`src/rtl/line_scheduler.sv`:
```
// line_scheduler: round-robin green/amber/clear sequencer with BCD countdown; AMBER_PHASE_EN enables amber.
// Latency: one C_CLK edge per transition, IDLE->GREEN one edge after C_EN; D_OUT updates on that edge.
// Backpressure: none; C_EN low freezes state, counter and outputs and ignores TICK.
module line_scheduler #(
    parameter logic [3:0] AMBER_SECS = 4'd3,
    parameter logic [3:0] CLEAR_SECS = 4'd1
) (
    input  logic       C_CLK,
    input  logic       RST,
    input  logic       C_EN,
    input  logic       TICK,
    input  logic [7:0] a0,
    input  logic [7:0] a1,
    input  logic [7:0] a2,
    input  logic [7:0] a3,
    output logic       line_0,
    output logic       line_1,
    output logic       line_2,
    output logic       line_3,
    output logic       amber,
    output logic       all_red,
    output logic [3:0] D_OUT1,
    output logic [3:0] D_OUT0,
    output logic [1:0] cur_line,
    output logic       phase_done
);

    typedef enum logic [1:0] {IDLE, GREEN, AMBER, CLEAR} state_t;

    state_t     state, state_nxt;
    logic [7:0] cnt, cnt_nxt;
    logic [1:0] line_q, line_nxt;
    logic       done_nxt;

    logic [7:0] dur [4];
    logic [3:0] nz;
    logic       first_vld, rr_vld;
    logic [1:0] first_idx, rr_idx, probe;
    logic       cnt_end;

    function automatic logic [7:0] sanitize(input logic [7:0] v);
        return {(v[7:4] > 4'd9) ? 4'd9 : v[7:4], (v[3:0] > 4'd9) ? 4'd9 : v[3:0]};
    endfunction

    function automatic logic [7:0] bcd_dec(input logic [7:0] v);
        if (v[3:0] == 4'd0)
            return {v[7:4] - 4'd1, 4'd9};
        return {v[7:4], v[3:0] - 4'd1};
    endfunction

    always_comb begin
        dur[0] = a0;
        dur[1] = a1;
        dur[2] = a2;
        dur[3] = a3;
        for (int i = 0; i < 4; i++)
            nz[i] = |dur[i];
    end

    // Descending scans so the lowest index / smallest round-robin offset wins.
    always_comb begin
        first_vld = 1'b0;
        first_idx = 2'd0;
        for (int i = 3; i >= 0; i--) begin
            if (nz[i]) begin
                first_vld = 1'b1;
                first_idx = 2'(i);
            end
        end
        rr_vld = 1'b0;
        rr_idx = line_q;
        probe  = line_q;
        for (int k = 4; k >= 1; k--) begin
            probe = line_q + 2'(k);
            if (nz[probe]) begin
                rr_vld = 1'b1;
                rr_idx = probe;
            end
        end
    end

    assign cnt_end = (cnt <= 8'h01);

    always_comb begin
        state_nxt = state;
        cnt_nxt   = cnt;
        line_nxt  = line_q;
        done_nxt  = 1'b0;
        if (C_EN) begin
            case (state)
                IDLE: begin
                    if (first_vld) begin
                        state_nxt = GREEN;
                        cnt_nxt   = sanitize(dur[first_idx]);
                        line_nxt  = first_idx;
                    end
                end
                GREEN: begin
                    if (TICK) begin
                        if (cnt_end) begin
`ifdef AMBER_PHASE_EN
                            state_nxt = AMBER;
                            cnt_nxt   = {4'h0, AMBER_SECS};
`else
                            state_nxt = CLEAR;
                            cnt_nxt   = {4'h0, CLEAR_SECS};
`endif
                        end else begin
                            cnt_nxt = bcd_dec(cnt);
                        end
                    end
                end
                AMBER: begin
                    if (TICK) begin
                        if (cnt_end) begin
                            state_nxt = CLEAR;
                            cnt_nxt   = {4'h0, CLEAR_SECS};
                        end else begin
                            cnt_nxt = bcd_dec(cnt);
                        end
                    end
                end
                CLEAR: begin
                    if (TICK) begin
                        if (cnt_end) begin
                            done_nxt = 1'b1;
                            if (rr_vld) begin
                                state_nxt = GREEN;
                                cnt_nxt   = sanitize(dur[rr_idx]);
                                line_nxt  = rr_idx;
                            end else begin
                                state_nxt = IDLE;
                                cnt_nxt   = 8'h00;
                            end
                        end else begin
                            cnt_nxt = bcd_dec(cnt);
                        end
                    end
                end
                default: state_nxt = IDLE;
            endcase
        end
    end

    always_ff @(posedge C_CLK or negedge RST) begin
        if (!RST) begin
            state      <= IDLE;
            cnt        <= 8'h00;
            line_q     <= 2'd0;
            phase_done <= 1'b0;
        end else begin
            state      <= state_nxt;
            cnt        <= cnt_nxt;
            line_q     <= line_nxt;
            phase_done <= done_nxt;
        end
    end

    logic line_on;
    assign line_on  = (state == GREEN) || (state == AMBER);
    assign line_0   = line_on && (line_q == 2'd0);
    assign line_1   = line_on && (line_q == 2'd1);
    assign line_2   = line_on && (line_q == 2'd2);
    assign line_3   = line_on && (line_q == 2'd3);
    assign all_red  = (state == IDLE) || (state == CLEAR);
    assign D_OUT1   = cnt[7:4];
    assign D_OUT0   = cnt[3:0];
    assign cur_line = line_q;
`ifdef AMBER_PHASE_EN
    assign amber    = (state == AMBER);
`else
    assign amber    = 1'b0;
`endif

endmodule

```
`config.mk`:
```
export PLATFORM = asap7
export DESIGN_NAME = line_scheduler
export DESIGN_NICKNAME = d
export VERILOG_FILES = /design/src/rtl/line_scheduler.sv
export SDC_FILE = /design/constraint.sdc
export NUM_CORES = 1
export LEC_CHECK = 0
export BUFFER_PORTS_ARGS = -buffer_cell BUFx2_ASAP7_75t_R
export CAP_MARGIN = 20
export CORE_ASPECT_RATIO = 0.9
export CORE_UTILIZATION = 35
export CORNER = WC
export DETAILED_ROUTE_END_ITERATION = 6
export PLACE_DENSITY = 0.71
export SLEW_MARGIN = 20
export SYNTH_ARGS = -nofsm -noshare
export SYNTH_HDL_FRONTEND = slang
export SYNTH_SLANG_ARGS = --single-unit
```
`constraint.sdc`:
```
# times in ps, capacitances in fF
create_clock -name C_CLK -period 511 [get_ports C_CLK]
set_clock_uncertainty 10 [all_clocks]
set_input_delay 0 -clock C_CLK [delete_from_list [all_inputs] [get_ports C_CLK]]
set_output_delay 0 -clock C_CLK [all_outputs]
set_load 2 [all_outputs]
```
[Word level (Yosys, flattened, before mapping)]
Cells that the tools add are included.
Operators by class
  $add $sub $neg: 5
  $lt $le $gt $ge: 11
  eq/ne operators: 17
  muxes and demuxes: 71
  bitwise operators: 2
  reduce and logical (&&, ||, !) cells: 19
Operators by type and width (count)
  $mux W8: 16
  $bmux W8 S2: 2
  $mux W2: 16
  $pmux W8 S4: 1
  $reduce_or A8 Y1: 4
  $mux W1: 26
  $gt A4 B4 Y1 const B: 4
  $mux W4: 4
  $lt A2 B3 Y1 const B: 4
  $ne A2 B2 Y1 const B: 6
  $reduce_and A6 Y1: 2
  $ne A3 B3 Y1 const B: 3
  $bmux W1 S2: 4
  $eq A2 B2 Y1 const B: 4
  $le A8 B1 Y1 const B: 1
  $reduce_and A8 Y1: 1
  $sub A4 B1 Y4 const B: 2
  $ge A3 B3 Y1 const B: 2
  $not A2 Y3: 2
  $pmux W2 S3: 1
  $reduce_and A5 Y1: 1
  $add A2 B2 Y2 const B: 2
  $eq A2 B1 Y1 const B: 2
  $logic_and A1 B1 Y1: 4
  8 further kinds: 11
Word-level totals
  register bits after elaboration: 13
  bits of input ports: 36
  output and inout bits: 17
  logic and storage cells: 130

[Longest topological paths before layout]
Gate-level depths: netlist (run 1).
  depth after elaboration: 16
  gate-level depth with buffers: 9
  mapped depth without buffers: 8

[Worst setup path before layout (run 1)]
No wires, ideal clock.
  path kind: input to register
  start: input port a3[4]
  end: register cnt[1]
  setup time: 38.6 ps
  arrival: 479.6 ps
  data required time: 462.4 ps
  slack: -17.2 ps
  stages on the path: 9
  buffers on the path: 1
  path through: OR4x1 OR5x1 OA22x2 OAI21x1 BUFx6f AOI21x1 OA33x2 OA211x2 AOI21x1
On the way
  longest elaborated chain between the ends: 16
  elaborated cells between the ends (all ways): 43
  classes of those cells: 2 x order compare; 1 x eq/ne; 36 x mux; 2 x bitwise; 2 x reduce/logical
Ends and longest elaborated chain
  from (decl): RTL line 15  | input logic [7:0] a3,
  $reduce_or A8 Y1 (*): RTL line 57  | nz[i] = |dur[i];
  $bmux W1 S2: RTL line 75  | if (nz[probe]) begin
  $mux W1 (not written as such): RTL line 75
  $mux W2 (3 in a row): RTL line 75
  $not A2 Y3 (not written as such): RTL line 129  | cnt_nxt = sanitize(dur[rr_idx]);
  $bmux W8 S2: RTL line 129
  $mux W8 (not written as such) (2 in a row): RTL line 129
  $gt A4 B4 Y1: RTL line 42  | return {(v[7:4] > 4'd9) ? 4'd9 : v[7:4], (v[3:0] > 4'd9) ? 4'd9 : v[3:0]};
  $mux W4: RTL line 42
  $mux W8: RTL line 127  | if (rr_vld) begin
  $mux W8: RTL line 125  | if (cnt_end) begin
  $mux W8: RTL line 124  | if (TICK) begin
  $pmux W8 S4: RTL line 90  | case (state)
  to (signal assigned): RTL line 153  | cnt <= cnt_nxt;
  to (decl): RTL line 31  | logic [7:0] cnt, cnt_nxt;
Mark *: on every way between the ends. The rest lies on a longest branch, timed or not. The select of a mux whose other input is x is not followed.
A chain may end at the register's enable or synchronous reset.

[Worst setup path in the final report (run 1)]
  start: register line_q[0] (netlist: cur_line[0])
  end: register cnt[2]
On the way
  longest elaborated chain between the ends: 16
  elaborated cells between the ends (all ways): 28
  classes of those cells: 3 x add/sub; 1 x order compare; 23 x mux; 1 x bitwise
Ends and longest elaborated chain
  from (decl): RTL line 32  | logic [1:0] line_q, line_nxt;
  from (signal assigned): RTL line 154  | line_q <= line_nxt;
  $add A2 B2 Y2: RTL line 74  | probe = line_q + 2'(k);
  $bmux W1 S2: RTL line 75
  $mux W1 (not written as such): RTL line 75
  $mux W2 (3 in a row): RTL line 75
  $not A2 Y3 (not written as such): RTL line 129
  $bmux W8 S2: RTL line 129
  $mux W8 (not written as such) (2 in a row): RTL line 129
  $gt A4 B4 Y1: RTL line 42
  $mux W4: RTL line 42
  $mux W8 (*): RTL line 127
  $mux W8 (*): RTL line 125
  $mux W8 (*): RTL line 124
  $pmux W8 S4 (*): RTL line 90
Marks and branches as above.

==> results.tsv, run 1 <==
stage	metric	value	unit
clocking	Num Clock Sinks	13	
die	CORE AREA	74.8	um2
global_routing	GR Util All Layers	7.42	%
worst_hold_path	min-delay src	TICK	
route	antenna violation net count after detailed routing	0	
route	WL/cell	1.77	um
yosys	top cells by area, synth	DFFASRHQNx1 18%, OA211x2 12%, AO21x1 7.7%	
worst_setup_path	crit path from	cur_line[0]	
final_layout	Final #Nets	389	
yosys	area share of the largest cell type after synthesis	18.1	%
worst_hold_path	worst hold endpoint	phase_done	
route	routed vias	2775	
sta	Slew Viols, Final	0	
run_status	status	finished clean	
yosys	Ys Warns	1	
sta	minimum clock period	508	ps
route	Initial DRT Pass Iterations	3	
yosys	sequential area share after synthesis	18.1	%
yosys	most instantiated cells after synthesis	27 x OA211x2, 24 x AO21x1, 17 x INVx1, 17 x NAND2x1, 13 x DFFASRHQNx1	
final_layout	Fillers	425	
job	Max Cap Viol	0	
global_routing	largest net degree at the start of global routing	21	
final_layout	Area growth syn-to-layout	40.0	%
die	Row Count	30	
final_layout	antenna fix cells	0	
clocking	clk slew on worst S/H paths	38	ps
placed_design	routability cong.	0.581	
worst_hold_path	Hold Path Cell Cnt	4	
worst_setup_path	arrival time of the worst setup path	530	ps
global_routing	grt ovf	0	
sta	Final Hold Fails	0	
final_layout	Final Non-Filler Cells	412	
placed_design	number of I/O port buffers	51	
worst_setup_path	worst r2r src	cur_line[0]	
power	leakage power total	435	nW
final_layout	fraction of layout cells with a size suffix above 1	57.4	%
sta	Final setup viols	0	
worst_setup_path	FF-to-FF path depth	8	
yosys	Syn Area/Cell	0.119	um2
yosys	Post-synth ARST share	100	%
power	PD cells	8670	nW/um2
worst_setup_path	startpoint types	flop	
die	# IOs	53	
worst_setup_path	Critical Path RT	532	ps
sta	final hold slack	4.61	ps
yosys	Synth Instances	229	
clocking	# H-tree levels	1	
yosys	most common cell in the netlist	OA211x2	
yosys	Synth Flop Type	DFFASRHQNx1	
die	die extent in x	11.3	um
worst_setup_path	r2r endpoint	cnt[2]	
sta	final period utilization	99.5	%
clocking	clock latency on the worst-skew pair	62	ps
worst_setup_path	crit-path max FO	6	
worst_hold_path	Worst Hold Class	input pin to flop	
clocking	Max clock buf depth	2	
global_routing	first-pass GRT wire length	1.14	mm
clocking	total CTS buffers	3	
sta	slew margin rel.	72.3	%
sta	unrepaired setup endpoints after global routing	yes	
route	Via density	6.74	
yosys	synth unique cells	36	
die	Die H	10.4	um
route	DRC	0	
final_layout	Post-Layout Inst Area	38.1	um2
placed_design	DP HPWL	610	um
sta	Peak Freq	1.97	GHz
clocking	Root Driver	BUFx2	
placed_design	placed insts	394	
yosys	Synth area leader	DFFASRHQNx1	
die	Initial Util	36.4	%
worst_setup_path	CP endpoint kind	flop	
worst_setup_path	crit path kind	flop to flop	
yosys	Mapped Area	27.2	um2
die	die area	117	um2
sta	Worst-Margin Slew	88.8	ps
route	final WL	731	um
global_routing	vias in the first global route	2496	
yosys	Seq cells post-synth	13	
worst_setup_path	flop-to-flop setup slack	3	ps
placed_design	placed cell areas	36.6	um2
power	Tot Pwr	0.330	mW
sta	setup_tns	0	ps
power	peak supply drop	0.00212	V
route	DRT iter0 DRCs	72	
clocking	CTS tree	done	
[where the power goes]
part	internal, mW	switching (mW)
sequential	0.0372	0.00764
combinational	0.145	0.126
clock	0.00617	0.00743
total	0.189	0.141
[logic make-up after synthesis]
group	synth area share, %
AO/OA/AOI/OAI	46.5
AND/OR/NAND/NOR	26.3
buffers and inverters	7.07
flip-flops	18.1
XOR/XNOR	1.77
other	0.322
[metal layers]
metal	track usage [%]	routed length (um)	vias to the layer above	part of all wire, %
M1	-	-	1109	-
M2	17.8	286	1482	39
M3	14.2	348	162	48
M4	1.96	75	22	10
M5	2.20	21	0	2.9
M6	0	0	0	0
M7	0	0	-	0
[worst max-delay path: stages (launching register included)]
cell and delay (ps):
DFFASRHQNx1 116, AO221x2 82, OAI21x1 32, BUFx6f 36, BUFx6f 25, AO21x1 35
OA33x2 57, OA211x2 60, AOI21x1 21
[sequential cells by signal, indices dropped and copies added, names as in the netlist]
register,flops
cnt,8
cur_line,2
state,2
phase_done,1
[metrics by stage]
stage          util, %  setup slack [ps]
2_1_floorplan        -             -3.32
3_3_place_gp      48.9             -15.6
3_5_place_dp      48.9             -26.2
4_1_cts           50.4              1.03
5_1_grt           50.9             -15.3
6_report          50.9              2.56
[what timing repair did]
action | 4_1_cts | 5_1_grt
hold buffers | 8 | 0
resized for setup | 1 | 7
pin swaps | 2 | 8
gates cloned | 0 | 0
endpoints found under the hold margin | 15 | 0
setup endpoints to repair | 2 | 5
setup buffers | 2 | 5
[worst max-delay path by stage]
stage,to,cells past startpoint
6_report,cnt[2],8
3_3_place_gp,cnt[0],10
4_1_cts,cnt[2],8
2_1_floorplan,cnt[1],9
5_1_grt,cnt[2],8
3_5_place_dp,cnt[0],10
[area by class of cell]
type / count / area (um2) / area share, %
Tap cell: 60 / 1.75 / 4.59
Tie cell: 14 / 0.612 / 1.61
Clock buffer: 4 / 0.292 / 0.766
Timing Repair Buffer: 121 / 9.42 / 24.7
Multi-Input combinational cell: 182 / 20.3 / 53.3
Inverter: 18 / 0.802 / 2.11
Sequential cell: 13 / 4.93 / 12.9
[layout by cell type, fill, tap and decap left out, types with 3 or more instances in the layout]
| cell type | instances |
|---|---|
| AND2x2 | 11 |
| BUFx6f | 7 |
| OR2x2 | 6 |
| BUFx3 | 6 |
| NOR2x1 | 8 |
| AO221x1 | 9 |
| TIEHIx1 | 13 |
| OA21x2 | 12 |
| AOI221x1 | 3 |
| AO21x1 | 23 |
| OR4x1 | 7 |
| AO211x2 | 5 |
| OA211x2 | 27 |
| OR3x1 | 9 |
| BUFx2 | 112 |
| DFFASRHQNx1 | 13 |
| NAND2x1 | 17 |
| INVx1 | 17 |
| AOI21x1 | 11 |
| AND3x1 | 11 |
Power figures use the tool's default switching activity.
==> run 2, diff against run 1 <==
--- a/config.mk
+++ b/config.mk
@@ -12,4 +12,5 @@
 export CORNER = WC
 export DETAILED_ROUTE_END_ITERATION = 6
+export GPL_ROUTABILITY_DRIVEN = 0
 export PLACE_DENSITY = 0.71
 export SLEW_MARGIN = 20
==> constraint.sdc (replaced) <==
# times in ps, capacitances in fF
create_clock -name C_CLK -period 511 [get_ports C_CLK]
set_clock_uncertainty 10 [all_clocks]
set_input_delay 25.55 -clock C_CLK [delete_from_list [all_inputs] [get_ports C_CLK]]
set_output_delay 25.55 -clock C_CLK [all_outputs]
set_load 2 [all_outputs]
==> run 2 against run 1 <==
Net effect:
- first-iteration DRC count rose by 4.2%
- largest cell class unchanged
- power fell by 7.2%
- sequential power rose by 0.9%
- highest routed layer unchanged
- critical endpoint is now cnt[1]
- clock power barely moved
==> results.tsv, run 2 (synthesized netlist as in run 1, its figures left out) <==
stage	metric	value	unit	change
worst_setup_path	crit path kind	flop to flop		
route	final WL	705	um	-3.6%
final_layout	Final #Nets	387		-0.51%
global_routing	grt ovf	0		unchanged
worst_setup_path	startpoint types	flop		
clocking	total CTS buffers	3		unchanged
placed_design	placed insts	401		+1.8%
route	Via density	6.67		-0.92%
sta	unrepaired setup endpoints after global routing	no		
global_routing	first-pass GRT wire length	1.16	mm	+1.9%
worst_setup_path	crit-path max FO	20		+14
clocking	CTS tree	done		
final_layout	register area	4.93	um2	unchanged
power	PD cells	8130	nW/um2	-6.2%
die	die area	117	um2	unchanged
sta	final period utilization	96.8	%	-2.7 points
power	peak supply drop	0.00206	V	-3.2%
clocking	Root Driver	BUFx2		
clocking	clk slew on worst S/H paths	38	ps	about the same
final_layout	antenna fix cells	0		unchanged
final_layout	fraction of layout cells with a size suffix above 1	57.1	%	-0.24 points
power	Switching Power	0.135	mW	-4.6%
power	leakage power total	425	nW	-2.2%
final_layout	Biggest register	cnt		
sta	minimum clock period	495	ps	-13.8 ps
final_layout	Final Util	50.4	%	-0.51 points
route	routed vias	2736		-1.4%
placed_design	DP HPWL	614	um	+0.61%
final_layout	max reg flops	8		unchanged
global_routing	vias in the first global route	2652		+6.3%
power	Net Sw Frac	43.9	%	+1.2 points
run_status	status	finished clean		
worst_setup_path	flop-to-flop setup slack	16	ps	+14 ps
power	clock group share of total power	4.5	%	+0.4 points
placed_design	number of I/O port buffers	51		unchanged
worst_setup_path	CP endpoint kind	flop		
sta	slew margin rel.	71.7	%	-0.53 points
route	DRT iter0 DRCs	75		+4.2%
final_layout	Fillers	442		+4.0%
die	CORE AREA	74.8	um2	unchanged
die	Initial Util	36.4	%	unchanged
sta	Worst-Margin Slew	90.5	ps	+1.69 ps
die	Die H	10.4	um	unchanged
route	DRC	0		unchanged
die	Row Count	30		unchanged
sta	setup_tns	0	ps	unchanged
clocking	Max clock buf depth	2		unchanged
sta	setup ws final	16.4	ps	+13.8 ps
final_layout	multi-input logic area	20.3	um2	unchanged
global_routing	largest net degree at the start of global routing	21		unchanged
sta	Final Hold Fails	0		unchanged
route	WL/cell	1.72	um	-3.1%
power	register share of total power	14.8	%	+1.2 points
die	die extent in x	11.3	um	unchanged
final_layout	Final Non-Filler Cells	410		-0.49%
worst_hold_path	Worst Hold Class	input pin to flop		
sta	Slew Viols, Final	0		unchanged
clocking	clock latency on the worst-skew pair	62	ps	about the same
sta	Final setup viols	0		unchanged
die	# IOs	53		unchanged
worst_setup_path	arrival time of the worst setup path	518	ps	-11 ps
placed_design	pre-CTS setup slack	-53.8	ps	-27.6 ps
final_layout	commonest non-fill, non-tap cell in the layout	BUFx2		
final_layout	most frequent cells in the layout	114 x BUFx2, 27 x OA211x2, 23 x AO21x1, 17 x INVx1, 17 x NAND2x1		
sta	Peak Freq	2.02	GHz	+2.8%
power	Pint	0.172	mW	-9.1%
power	Comb power frac	80.7	%	-1.6 points
route	Initial DRT Pass Iterations	4		+1
clocking	Post-CTS Setup Repair Bufs	0		-2
clocking	Num Clock Sinks	13		unchanged
job	Max Cap Viol	0		unchanged
global_routing	GR Util All Layers	7.47	%	+0.053 points
worst_setup_path	FF-to-FF path depth	8		unchanged
final_layout	Area growth syn-to-layout	38.6	%	
route	antenna violation net count after detailed routing	0		unchanged
clocking	# H-tree levels	1		unchanged
worst_hold_path	Hold Path Cell Cnt	3		-1
worst_setup_path	Critical Path RT	535	ps	+2 ps
==> run 2: routing by layer <==
metal / GRT usage, % / vias up / wire [um]
M7: 0 / - / 0
M6: 0 / 0 / 0
M5: 2.05 / 0 / 19
M4: 2.18 / 22 / 72
M3: 14.6 / 150 / 331
M2: 17.5 / 1459 / 280
M1: - / 1105 / -
==> run 2: layout make-up <==
cell class / count / share of cell area, %
tie: 14 / 1.62
multi-input combinational: 182 / 53.8
clock buffer: 4 / 0.773
sequential: 13 / 13.1
tap: 60 / 4.64
inverter: 18 / 2.13
timing repair buffer: 119 / 24.0
==> run 2: power by group through the flow <==
stage / clock (mW) / sequential (mW) / combinational [mW]
after floorplan: 0 / 0.0489 / 0.185
after global placement: 0 / 0.0460 / 0.243
after detailed placement: 0 / 0.0460 / 0.246
after CTS: 0.0141 / 0.0455 / 0.247
after global routing: 0.0149 / 0.0461 / 0.259
final: 0.0139 / 0.0453 / 0.247
==> run 2: worst paths after layout <==
| path | startpoint | endpoint |
|---|---|---|
| max reg2reg | cur_line[1] | cnt[1] |
| min in group asynchronous | RST | state[0] |
| max in group asynchronous | RST | cnt[5] |
| max | cur_line[1] | cnt[1] |
| min reg2reg | cnt[2] | cnt[2] |
| min | TICK | phase_done |
==> run 2: per-stage QoR <==
stage / power, mW / hold slack (ps) / area (um2)
after global placement: 0.289 / 30.7 / 37.0
after global routing: 0.320 / 2.04 / 37.7
after detailed placement: 0.292 / 31.7 / 37.0
after CTS: 0.307 / 3.50 / 37.7
final: 0.307 / 5.54 / 37.7
after floorplan: 0.234 / -12.7 / 27.8
==> run 2: worst max-delay path: stages, from the launching register on <==
cell,delay [ps]
DFFASRHQNx1,116
INVx1,28
BUFx3,55
OAI21x1,30
BUFx6f,40
AO21x1,41
OA33x2,64
OA211x2,58
AOI21x1,19
==> run 2: repair_timing <==
item | in CTS | in global routing
hold buffers | 5 | 0
resized for setup | 0 | 2
setup endpoints to repair | 0 | 3
endpoints found under the hold margin | 14 | 0
==> run 3, diff against run 2 <==
CELL_PAD_IN_SITES_DETAIL_PLACEMENT = 0   (was default)
CELL_PAD_IN_SITES_GLOBAL_PLACEMENT = 1   (was default)
MAX_ROUTING_LAYER = M5   (was default)
PLACE_DENSITY = 0.85   (was 0.71)
==> run 3 against run 2 <==
Net effect:
- first-iteration DRC count increased by 27%
- critical endpoint is now cnt[4]
- final cell count increased by 5.9%
- register-to-register slack got worse by 16 ps
- highest routed layer unchanged
==> results.tsv, run 3 (synthesized netlist as in run 1, its figures left out) <==
stage	metric	value	unit	change
run_status	status	finished clean		
route	final WL	735	um	+4.3%
final_layout	Area growth syn-to-layout	46.3	%	
worst_setup_path	worst-path cell chain	BUFx3, AO221x2, BUFx6f, OA211x2, AO21x1, OA211x2, AO221x1, OA31x2		
global_routing	GR Util All Layers	10.1	%	+2.7 points
sta	setup_tns	0	ps	unchanged
sta	Peak Freq	1.96	GHz	-3.2%
sta	Final Hold Fails	0		unchanged
final_layout	most frequent cells in the layout	129 x BUFx2, 27 x OA211x2, 23 x AO21x1, 17 x INVx1, 17 x NAND2x1		
global_routing	first-pass GRT wire length	1.21	mm	+4.3%
sta	Final setup viols	0		unchanged
clocking	total CTS buffers	3		unchanged
final_layout	antenna fix cells	0		unchanged
worst_hold_path	Worst Hold Class	input pin to async pin		
route	routed vias	2846		+4.0%
die	die extent in x	11.3	um	unchanged
placed_design	placed insts	417		+4.0%
final_layout	Final #Nets	411		+6.2%
job	Max Cap Viol	0		unchanged
route	DRC	0		unchanged
worst_setup_path	crit-path max FO	8		-60%
worst_setup_path	r2r endpoint	cnt[4]		
worst_setup_path	Critical Path RT	559	ps	+24 ps
worst_setup_path	Buf/Inv on CP	2		-1
worst_setup_path	slowest CP cell	DFFASRHQNx1		
sta	minimum clock period	511	ps	+16.3 ps
power	leakage power total	465	nW	+9.3%
global_routing	vias in the first global route	2673		+0.79%
sta	Worst-Margin Slew	90.3	ps	-0.203 ps
worst_setup_path	max incr delay on CP	110	ps	-6 ps
die	Row Count	30		unchanged
clocking	Max clock buf depth	2		unchanged
sta	slew margin rel.	71.8	%	about the same
clocking	# H-tree levels	1		unchanged
placed_design	number of I/O port buffers	51		unchanged
route	Initial DRT Pass Iterations	4		unchanged
route	WL/cell	1.69	um	-1.5%
die	# IOs	53		unchanged
worst_setup_path	Most common cell on crit path	OA211x2		
final_layout	Fillers	421		-4.8%
clocking	Num Clock Sinks	13		unchanged
final_layout	register area	4.93	um2	unchanged
global_routing	grt ovf	0		unchanged
final_layout	Biggest register	cnt		
final_layout	commonest non-fill, non-tap cell in the layout	BUFx2		
final_layout	Final Non-Filler Cells	434		+5.9%
power	PD cells	8410	nW/um2	+3.4%
clocking	clk slew on worst S/H paths	39	ps	about the same
worst_setup_path	worst r2r src	cur_line[1]		
die	Initial Util	36.4	%	unchanged
worst_setup_path	flop-to-flop setup slack	0.1	ps	-16 ps
final_layout	fraction of layout cells with a size suffix above 1	59.9	%	+2.8 points
final_layout	multi-input logic area	20.3	um2	unchanged
clocking	clock latency on the worst-skew pair	63	ps	about the same
final_layout	Final Util	53.2	%	+2.8 points
worst_setup_path	startpoint types	flop		
placed_design	DP HPWL	625	um	+1.8%
global_routing	largest net degree at the start of global routing	21		unchanged
clocking	CTS tree	done		
sta	Slew Viols, Final	0		unchanged
sta	final period utilization	100	%	+3.2 points
worst_setup_path	CP endpoint kind	flop		
power	Tot Pwr	0.335	mW	+9.1%
die	Die H	10.4	um	unchanged
route	Via density	6.56		-1.7%
power	peak supply drop	0.00218	V	+5.8%
final_layout	max reg flops	8		unchanged
worst_setup_path	cell class contributing the biggest share of worst-path delay	compound AO/OA/AOI/OAI gates		
die	CORE AREA	74.8	um2	unchanged
route	DRT iter0 DRCs	95		+27%
route	antenna violation net count after detailed routing	0		unchanged
die	die area	117	um2	unchanged
worst_setup_path	FF-to-FF path depth	8		unchanged
worst_setup_path	crit path kind	flop to flop		
clocking	Root Driver	BUFx2		
sta	unrepaired setup endpoints after global routing	yes		
worst_setup_path	arrival time of the worst setup path	558	ps	+40 ps
-- run 3: cell types whose count changed in the layout (fill, tap and decap cells not counted) --
cell and delta:
BUFx2 +15, BUFx3 +5, BUFx6f +3, BUFx4f +1
-- run 3: layout make-up --
| class | instances | area share [%] |
|---|---|---|
| multi-input cells | 182 | 51.0 |
| clock buffers | 4 | 0.733 |
| flip-flops and latches | 13 | 12.4 |
| repair buffers | 143 | 28.0 |
| inverters | 18 | 2.02 |
| tie cells | 14 | 1.54 |
| well taps | 60 | 4.40 |
-- run 3: per-stage QoR --
step	area [um2]	worst slack, ps	hold slack, ps
2_1_floorplan	27.8	-28.8	-12.7
3_3_place_gp	38.4	-58.9	30.5
3_5_place_dp	38.4	-66.0	31.9
4_1_cts	39.4	0.902	19.8
5_1_grt	39.8	-8.66	21.1
6_report	39.8	0.128	19.8
-- run 3: routing by layer --
layer,global-route usage [%],wire [um]
M2,19.6,313
M3,14.7,338
M4,1.68,62
M5,1.84,20
M6,-,0
M7,-,0
-- run 3: worst max path at each step --
stage	to	slack, ps	cells after the start	start
2_1_floorplan	cnt[1]	-29	9	a3[4]
3_3_place_gp	cnt[0]	-59	10	a3[4]
3_5_place_dp	cnt[4]	-66	11	a3[4]
4_1_cts	cnt[4]	0.9	8	cur_line[1]
5_1_grt	cnt[4]	-9	8	cur_line[1]
6_report	cnt[4]	0.1	8	cur_line[1]
-- run 3: report_power, final --
part	total [mW]	leakage [nW]	switching, mW	internal [mW]
clock	0.0142	3.77	0.00800	0.00617
combinational	0.275	429	0.126	0.148
sequential	0.0456	32.2	0.00834	0.0372
total	0.335	465	0.142	0.192
-- run 3: what timing repair did --
item,4_1_cts,5_1_grt
resized for setup,2,3
pin swaps,2,6
setup buffers,3,4
hold buffers,6,0
endpoints found under the setup margin,2,5
endpoints found under the hold margin,14,0
-- run 3: tightest hold or removal path, cell delays in order --
cell	delay [ps]
BUFx2	19
BUFx2	23
BUFx2	23
BUFx2	53
